### src/rtl/id_ex_stage_reg.sv
// -----------------------------------------------------------------------------
// id_ex_stage_reg
//
// Pipeline register between the Decode (ID) and Execute (EX) stages of the
// 5-stage MIPS32 pipeline. Latches the decoded control bundle, operands and
// register specifiers once per cycle, supports a load-use hold, a bubble
// flush on branch/jr redirect, and a saturating bubble counter for debug.
//
// Ports:
//   clk, rst_n              clock, synchronous active-low reset
//   stall                   hold current contents (load-use hazard)
//   flush                   replace next contents with a bubble
//   id_valid                ID holds a real instruction
//   id_ALUOp, id_funct      ALU decode inputs (to ALUCtrl / JR_Ctrl in EX)
//   id_ctrl                 {RegWrite, MemtoReg, MemRead, MemWrite,
//                            Branch, RegDst, ALUSrc}
//   id_pc4, id_rdata1,
//   id_rdata2, id_imm       DATA_W-wide data fields
//   id_rs, id_rt, id_rd     register specifiers
//   ex_*                    registered copies of the id_* fields
//   ex_valid                EX holds a real instruction
//   bubble_cnt              flush-inserted bubbles since reset (saturating)
//
// All outputs come straight from flops; there is no input-to-output
// combinational path.
// -----------------------------------------------------------------------------
module id_ex_stage_reg #(
    parameter int DATA_W = 32,
    parameter int REG_AW = 5,
    parameter int CNT_W  = 16
) (
    input  logic              clk,
    input  logic              rst_n,
    input  logic              stall,
    input  logic              flush,
    input  logic              id_valid,
    input  logic [1:0]        id_ALUOp,
    input  logic [5:0]        id_funct,
    input  logic [6:0]        id_ctrl,
    input  logic [DATA_W-1:0] id_pc4,
    input  logic [DATA_W-1:0] id_rdata1,
    input  logic [DATA_W-1:0] id_rdata2,
    input  logic [DATA_W-1:0] id_imm,
    input  logic [REG_AW-1:0] id_rs,
    input  logic [REG_AW-1:0] id_rt,
    input  logic [REG_AW-1:0] id_rd,
    output logic              ex_valid,
    output logic [1:0]        ex_ALUOp,
    output logic [5:0]        ex_funct,
    output logic [6:0]        ex_ctrl,
    output logic [DATA_W-1:0] ex_pc4,
    output logic [DATA_W-1:0] ex_rdata1,
    output logic [DATA_W-1:0] ex_rdata2,
    output logic [DATA_W-1:0] ex_imm,
    output logic [REG_AW-1:0] ex_rs,
    output logic [REG_AW-1:0] ex_rt,
    output logic [REG_AW-1:0] ex_rd,
    output logic [CNT_W-1:0]  bubble_cnt
);

    // Increment that sticks at all-ones instead of wrapping.
    function automatic logic [CNT_W-1:0] sat_inc(input logic [CNT_W-1:0] v);
        if (&v) begin
            return v;
        end
        return v + 1'b1;
    endfunction

    logic              valid_q,  valid_d;
    logic [1:0]        alu_op_q, alu_op_d;
    logic [5:0]        funct_q,  funct_d;
    logic [6:0]        ctrl_q,   ctrl_d;
    logic [DATA_W-1:0] pc4_q,    pc4_d;
    logic [DATA_W-1:0] rdata1_q, rdata1_d;
    logic [DATA_W-1:0] rdata2_q, rdata2_d;
    logic [DATA_W-1:0] imm_q,    imm_d;
    logic [REG_AW-1:0] rs_q,     rs_d;
    logic [REG_AW-1:0] rt_q,     rt_d;
    logic [REG_AW-1:0] rd_q,     rd_d;
    logic [CNT_W-1:0]  cnt_q,    cnt_d;

    always_comb begin
        // Default: hold everything (covers stall).
        valid_d  = valid_q;
        alu_op_d = alu_op_q;
        funct_d  = funct_q;
        ctrl_d   = ctrl_q;
        pc4_d    = pc4_q;
        rdata1_d = rdata1_q;
        rdata2_d = rdata2_q;
        imm_d    = imm_q;
        rs_d     = rs_q;
        rt_d     = rt_q;
        rd_d     = rd_q;
        cnt_d    = cnt_q;

        if (flush || !stall) begin
            // Data and specifiers always follow ID when not held; they are
            // don't-care in EX whenever the control side is a bubble.
            pc4_d    = id_pc4;
            rdata1_d = id_rdata1;
            rdata2_d = id_rdata2;
            imm_d    = id_imm;
            rs_d     = id_rs;
            rt_d     = id_rt;
            rd_d     = id_rd;
        end

        if (flush) begin
            // Zeroing funct as well as ALUOp keeps a flushed jr from
            // raising JR_Ctrl in EX.
            valid_d  = 1'b0;
            alu_op_d = 2'b00;
            funct_d  = 6'b000000;
            ctrl_d   = 7'b0000000;
            cnt_d    = sat_inc(cnt_q);
        end else if (!stall) begin
            valid_d = id_valid;
            if (id_valid) begin
                alu_op_d = id_ALUOp;
                funct_d  = id_funct;
                ctrl_d   = id_ctrl;
            end else begin
                // Natural bubble from ID: squash control, not counted.
                alu_op_d = 2'b00;
                funct_d  = 6'b000000;
                ctrl_d   = 7'b0000000;
            end
        end
    end

    always_ff @(posedge clk) begin
        if (!rst_n) begin
            valid_q  <= 1'b0;
            alu_op_q <= '0;
            funct_q  <= '0;
            ctrl_q   <= '0;
            pc4_q    <= '0;
            rdata1_q <= '0;
            rdata2_q <= '0;
            imm_q    <= '0;
            rs_q     <= '0;
            rt_q     <= '0;
            rd_q     <= '0;
            cnt_q    <= '0;
        end else begin
            valid_q  <= valid_d;
            alu_op_q <= alu_op_d;
            funct_q  <= funct_d;
            ctrl_q   <= ctrl_d;
            pc4_q    <= pc4_d;
            rdata1_q <= rdata1_d;
            rdata2_q <= rdata2_d;
            imm_q    <= imm_d;
            rs_q     <= rs_d;
            rt_q     <= rt_d;
            rd_q     <= rd_d;
            cnt_q    <= cnt_d;
        end
    end

    assign ex_valid   = valid_q;
    assign ex_ALUOp   = alu_op_q;
    assign ex_funct   = funct_q;
    assign ex_ctrl    = ctrl_q;
    assign ex_pc4     = pc4_q;
    assign ex_rdata1  = rdata1_q;
    assign ex_rdata2  = rdata2_q;
    assign ex_imm     = imm_q;
    assign ex_rs      = rs_q;
    assign ex_rt      = rt_q;
    assign ex_rd      = rd_q;
    assign bubble_cnt = cnt_q;

endmodule

### config.mk
export PLATFORM = asap7
export DESIGN_NAME = id_ex_stage_reg
export DESIGN_NICKNAME = d
export VERILOG_FILES = /design/src/rtl/id_ex_stage_reg.sv
export SDC_FILE = /design/constraint.sdc
export NUM_CORES = 1
export LEC_CHECK = 0
export ABC_AREA = 1
export BUFFER_PORTS_ARGS = -buffer_cell BUFx2_ASAP7_75t_R
export CAP_MARGIN = 30
export CORE_MARGIN = 1
export CORE_UTILIZATION = 50
export CORNER = BC
export CTS_CLUSTER_SIZE = 40
export DETAILED_ROUTE_END_ITERATION = 10
export HOLD_SLACK_MARGIN = 6.0
export PLACE_DENSITY = 0.79
export SLEW_MARGIN = 20
export SYNTH_ARGS = -nofsm -noshare
export SYNTH_HDL_FRONTEND = slang
export SYNTH_SLANG_ARGS = --single-unit
### constraint.sdc
# times in ps, capacitances in fF
create_clock -name clk -period 330 [get_ports clk]
set_input_delay 99 -clock clk [delete_from_list [all_inputs] [get_ports clk]]
set_output_delay 99 -clock clk [all_outputs]
set_load 2 [all_outputs]
==> results of run 1 <==
-- power by group --
part | switching [uW] | internal [uW]
combinational | 155 | 170
sequential | 14.9 | 847
clock | 368 | 337
total | 538 | 1360
-- final cells by class --
type                    count  area, um^2  area share [%]
clock inverters            13       2.260           1.629
inverters                 185       8.194           5.906
clock buffers              19       3.558           2.564
well taps                 108       3.149           2.270
multi-input cells         428       44.21           31.87
repair buffers            347       26.33           18.98
flip-flops and latches    175       51.03           36.78
-- layer usage --
| metal | GRT usage, % | part of all wire [%] | up-vias |
|---|---|---|---|
| M1 | - | - | 3437 |
| M2 | 26.09 | 37 | 4487 |
| M3 | 19.80 | 43 | 680 |
| M4 | 4.770 | 13 | 199 |
| M5 | 5.114 | 7.3 | 0 |
| M6 | 0 | 0 | 0 |
| M7 | 0 | 0 | - |
-- critical path, delay by kind of cell --
family	cells	cell delay, ps
compound gates	1	62
buf+inv	4	103
simple gates	1	13
-- metrics by stage --
stage	util, %	worst slack (ps)
floorplan	-	99.83
global route	64.78	46.30
detailed placement	61.91	52.96
global placement	61.91	53.88
finish	64.78	22.67
CTS	64.63	75.66
-- placed cells by master, fill, tap and decap left out, drive strengths merged --
cell type    n
BUF        366
INV        195
DFFHQN     175
AO21       147
OA211      143
NOR2        41
NAND2       21
AND3        19
AOI21       15
AO22        15
OAI21       11
NAND3        7
AND2         7
CKINVDC      3
XOR2         2
-- logic make-up after synthesis --
family                    after synthesis  synth area share (%)
DFF                                   175                 46.99
xor gates and xnor gates                2                0.2953
AOI/OAI and AO/OA                     331                 31.80
and+or+nand+nor                        95                 8.551
buffers and inverters                 256                 12.36
-- worst max-delay path by stage --
stage	from	end	slack, ps	cells past startpoint
after floorplan	flush	bubble_cnt[5]$_SDFFE_PN0P_	100	8
after global placement	flush	ex_rdata2[12]$_SDFFE_PN0P_	54	5
after detailed placement	flush	ex_rdata1[5]$_SDFFE_PN0P_	53	5
after CTS	bubble_cnt[8]$_SDFFE_PN0P_	bubble_cnt[8]	76	2
after global routing	flush	ex_pc4[10]$_SDFFE_PN0P_	46	6
final	flush	ex_pc4[15]$_SDFFE_PN0P_	23	6
-- flip-flops by register name, indices dropped and copies added, names as in the netlist --
name	count
ex_funct	6
ex_rs	5
ex_rdata1	32
ex_ctrl	7
ex_rd	5
bubble_cnt	16
ex_rdata2	32
ex_imm	32
ex_rt	5
ex_pc4	32
ex_valid	1
ex_ALUOp	2
==> reports/qor.yml, run 1 <==
grt_usage_pct: 11.24
crit_fanout: 127
tightest_slew_ps: 252.5
vias: 8803
pwr_density_cell_nw_per_um2: 13650
worstSetupEndpointType: "flip-flop"
synth_cells: 859
hold_viol: 0
fin_hold_ws_ps: 40.58
io_pins: 338
grt_overflow: 0
yosys_warnings: 1
holdCritPathClass: "reg2reg"
peakVddDrop_uv: 4168
r2r_start: "bubble_cnt[0]$_SDFFE_PN0P_"
ant_nets: 0
numPortBuffers: 337
ys_types: 19
design_area_um2: 138.7
holdPathEnd: "bubble_cnt[15]$_SDFFE_PN0P_"
cts_max_level: 4
placed_area_um2: 132.6
m2Wirelength_um: 985
drc: 0
die_x_um: 16.74
cp_data_required_time_ps: 385
clk_pin_slew_ps: 17
vias_per_cell: 6.904
instances_no_fill: 1275
reg2regPathDepth: 7
fmax_mhz: 3254
die_h_um: 16.74
cts_resized: 0
drv_cap: 0
place.gp.congestion: 0.5608
start_kind: "primary input"
critPathKind: "in2reg"
finClkSkew_ps: 5.127
hp-start: "bubble_cnt[15]$_SDFFE_PN0P_"
cp_cell_sequence: "BUFx2 > INVx3 > NAND2x2 > BUFx24 > BUFx16f > OA211x2"
slowest_delay_ps: 62
avgSynthCellArea_um2: 0.1264
rrSetupSlack_ps: 128
m3_length_um: 1162
ys_ff_latch: 175
hpwlAfterDp_um: 1921
initial_utilization_pct: 50.71
num-nets-final: 1317
slowest_stage: "OA211x2"
finalCritPeriodShare_pct: 93.13
cts_buffer_depth: 2
cts_setup_buffers: 0
hold_depth: 1
insertion_delay_ps: 64
nFillCells: 1168
final-max-slew-violation-count: 0
core_region_area_um2: 214.2
die-area_um2: 280.2
area_growth_pct: 27.74
final.min_clock_period_ps: 307.3
finalSetupTns_ps: 0
slew_headroom_pct: 21.10
grt_pass1_wl_um: 4095
clkSinkCount: 175
timing.final.setup_violations: 0
holdBufCountCts: 0
drt_iter0_drc: 240
leakagePower_uw: 0.07788
reg2reg_to: "bubble_cnt[10]$_SDFFE_PN0P_"
ys_async_sr_fraction_pct: 0
synth_common_cells: "184 x INVx1, 175 x DFFHQNx1, 147 x AO21x1"
syn_nets: 1022
cp.arrival_ps: 363
cts_root_buffer: "BUFx4"
wl_um: 2694
yosysTopAreaCell: "DFFHQNx1"
power_uw: 1893
synth_area_leaders: "DFFHQNx1 47%, OA211x2 15%, AO21x1 12%"
dp_cells: 1242
numCtsBuffers: 17
status: "finished, final reports clean"
wl_m4_um: 347
rsz0062_at_grt: "false"
synth_top_area_share_pct: 46.99
synth_flop_cell: "DFFHQNx1"
grt_max_degree: 144
diodes: 0
grt_pass1_vias: 8007
cts_tree: "done"
drive_above_1_share_pct: 46.44
routed_wire_length_per_instance_um: 2.113
rows: 54
syn_area_um2: 108.6
synthMostInstantiatedCell: "INVx1"
dr.pass1.iters: 4
synth_seq_area_share_pct: 46.99
(Power assumes the default switching activity.)
==> inputs of run 2 (changes only) <==
Settings changed: ABC_AREA 1 to default, TNS_END_PERCENT from default to 5.
==> run 2 against run 1 <==
Net effect: sequential share of layout area grew 1.4 points; critical endpoint is now bubble_cnt[0]; flip-flop and latch count is the same; critical path depth shrank 4.
==> reports/qor.yml, run 2 <==
status: "finished, final reports clean"
grt_overflow: 0  # unchanged
r2r_start: "bubble_cnt[1]$_SDFFE_PN0P_"
synth_top_area_share_pct: 49.70  # +2.7 points
nFillCells: 1064  # -8.9%
grt_max_degree: 75  # -48%
start_kind: "flip-flop"
cts_setup_buffers: 0  # unchanged
power_frac_clock_pct: 39.2  # +1.9 points
final-max-slew-violation-count: 0  # unchanged
slew_headroom_pct: 42.68  # +22 points
reg2regPathDepth: 5  # -2
synth_seq_area_share_pct: 49.70  # +2.7 points
core_region_area_um2: 200.2  # -6.5%
m2Wirelength_um: 884  # -10%
dr.pass1.iters: 4  # unchanged
cts_root_buffer: "BUFx4"
finalSetupTns_ps: 0  # unchanged
instances_no_fill: 1215  # -4.7%
critPathKind: "reg2out"
numPortBuffers: 337  # unchanged
cp_data_required_time_ps: 231  # -154 ps
dp_cells: 1183  # -4.8%
num-nets-final: 1261  # -4.3%
clkSinkCount: 175  # unchanged
die_x_um: 16.33  # -2.4%
routed_wire_length_per_instance_um: 2.126  # +0.61%
syn_area_um2: 102.7  # -5.5%
peakVddDrop_uv: 5227  # +25%
tightest_slew_ps: 183.4  # -69.07 ps
seq_area_um2: 51.03  # unchanged
cp-startpoint: "bubble_cnt[0]$_SDFFE_PN0P_"
synthMostInstantiatedCell: "INVx1"
seqPwrFrac_pct: 44.5  # -1.0 points
synth_cells: 795  # -7.5%
grt_usage_pct: 11.52  # +0.28 points
drv_cap: 0  # unchanged
area_growth_pct: 30.23
finalCritPeriodShare_pct: 75.20  # -18 points
timing.final.setup_violations: 0  # unchanged
p_switching_uw: 497.6  # -7.5%
vias_per_cell: 6.980  # +1.1%
rsz0062_at_grt: "false"
placed_area_um2: 127.4  # -3.9%
avgSynthCellArea_um2: 0.1291  # +2.1%
rows: 52  # -3.7%
place.gp.congestion: 0.5895  # +5.1%
wl_m4_um: 402  # +16%
holdBufCountCts: 0  # unchanged
grt_pass1_wl_um: 3960  # -3.3%
ys_async_sr_fraction_pct: 0  # unchanged
io_pins: 338  # unchanged
diodes: 0  # unchanged
reg2reg_to: "bubble_cnt[10]$_SDFFE_PN0P_"
vias: 8481  # -3.7%
p_comb_share_pct: 16.3  # -0.9 points
drc: 0  # unchanged
hpwlAfterDp_um: 1892  # -1.5%
cts_buffer_depth: 2  # unchanged
yosys_warnings: 1  # unchanged
synth_common_cells: "178 x INVx1, 175 x DFFHQNx1, 146 x OR3x1"
numCtsBuffers: 17  # unchanged
holdCritPathClass: "reg2reg"
drive_above_1_share_pct: 50.68  # +4.2 points
swShare_pct: 25.66  # -2.8 points
final_cell_mix: "339 x BUFx2, 177 x INVx1, 175 x DFFHQNx1"
yosysTopAreaCell: "DFFHQNx1"
crit_end: "bubble_cnt[0]"
multi_input_area_um2: 38.97  # -12%
synth_area_leaders: "DFFHQNx1 50%, OA211x2 16%, OR3x1 12%"
p_int_uw: 1442  # +6.4%
ys_types: 23  # +4
fmax_mhz: 4030  # +24%
pwr_density_cell_nw_per_um2: 14500  # +6.3%
wl_um: 2583  # -4.1%
ant_nets: 0  # unchanged
final_common_cell: "BUFx2"
initial_utilization_pct: 51.30  # +0.58 points
dp_slack_ps: 41.75  # -11.21 ps
die-area_um2: 266.6  # -4.8%
leakagePower_uw: 0.08180  # +5.0%
grt_pass1_vias: 7971  # -0.45%
cts_max_level: 4  # unchanged
cts_resized: 0  # unchanged
rrSetupSlack_ps: 111  # -18 ps
insertion_delay_ps: 63  # about the same
crit_fanout: 6  # -95%
worst_slack_ps: 81.84  # +59.16 ps
final.min_clock_period_ps: 248.2  # -59.16 ps
clk_pin_slew_ps: 15  # -2 ps
synth_flop_cell: "DFFHQNx1"
design_area_um2: 133.7  # -3.6%
ys_ff_latch: 175  # unchanged
cts_tree: "done"
cp.arrival_ps: 149  # -214 ps
syn_nets: 958  # -6.3%
m3_length_um: 1092  # -6.0%
worstSetupEndpointType: "output pin"
hold_viol: 0  # unchanged
drt_iter0_drc: 259  # +7.9%
die_h_um: 16.33  # -2.4%
finClkSkew_ps: 4.859  # -0.2675 ps
run 2: cell types whose count changed after synthesis, sizes merged, moves of 13 or more:
cell   change
AND2      +18
AND3      -13
NOR2      -40
AOI21     -14
NAND2     -17
AO21     -143
OR3      +149
run 2: routing by layer:
layer,track usage (%),vias up,part of all wire [%]
M7,0,-,0
M6,0,0,0
M5,5.615,0,7.9
M4,6.610,178,16
M3,20.07,667,42
M2,24.98,4364,34
M1,-,3272,-
run 2: logic make-up after synthesis:
| kind of cell | count (synthesis) | share of synthesized area, % |
|---|---|---|
| flip-flops | 175 | 49.70 |
| AND/OR/NAND/NOR | 199 | 17.54 |
| buffers and inverters | 245 | 12.34 |
| XOR/XNOR | 6 | 0.9514 |
| AO/OA/AOI/OAI | 170 | 19.47 |
run 2: power groups by stage:
stage                     Combinational [uW]  Sequential [uW]  Clock (uW)
after global placement                   313              887           0
final                                    316              864         760
after CTS                                316              865         766
after detailed placement                 314              888           0
after floorplan                          201              886           0
after global routing                     329              865         790
run 2: worst min-delay path by stage:
| stage | startpoint | to | slack, ps | cells past startpoint |
|---|---|---|---|---|
| finish | bubble_cnt[15]$_SDFFE_PN0P_ | bubble_cnt[15]$_SDFFE_PN0P_ | 44 | 1 |
| global route | bubble_cnt[15]$_SDFFE_PN0P_ | bubble_cnt[15]$_SDFFE_PN0P_ | 45 | 1 |
| CTS | bubble_cnt[15]$_SDFFE_PN0P_ | bubble_cnt[15]$_SDFFE_PN0P_ | 44 | 1 |
| detailed placement | bubble_cnt[15]$_SDFFE_PN0P_ | bubble_cnt[15]$_SDFFE_PN0P_ | 43 | 1 |
| global placement | bubble_cnt[15]$_SDFFE_PN0P_ | bubble_cnt[15]$_SDFFE_PN0P_ | 43 | 1 |
| floorplan | bubble_cnt[15]$_SDFFE_PN0P_ | bubble_cnt[15]$_SDFFE_PN0P_ | 41 | 1 |
run 2: final cells by class:
type                    instances  share of cell area, %
well taps                     104                  2.268
clock inverters                 9                  1.189
clock buffers                  23                  3.544
inverters                     178                  5.834
repair buffers                351                  19.86
multi-input cells             375                  29.15
flip-flops and latches        175                  38.16
run 2: critical path, cell delays in order, from the launching register on:
cell,delay (ps)
DFFHQNx1,51
INVx1,16
BUFx2,18
run 2: through the flow:
stage	hold slack, ps	power [uW]	util (%)
after floorplan	40.67	1088	-
after global placement	42.85	1200	63.64
after detailed placement	43.03	1202	63.64
after CTS	43.55	1946	66.81
after global routing	44.84	1985	66.81
final	43.96	1939	66.81
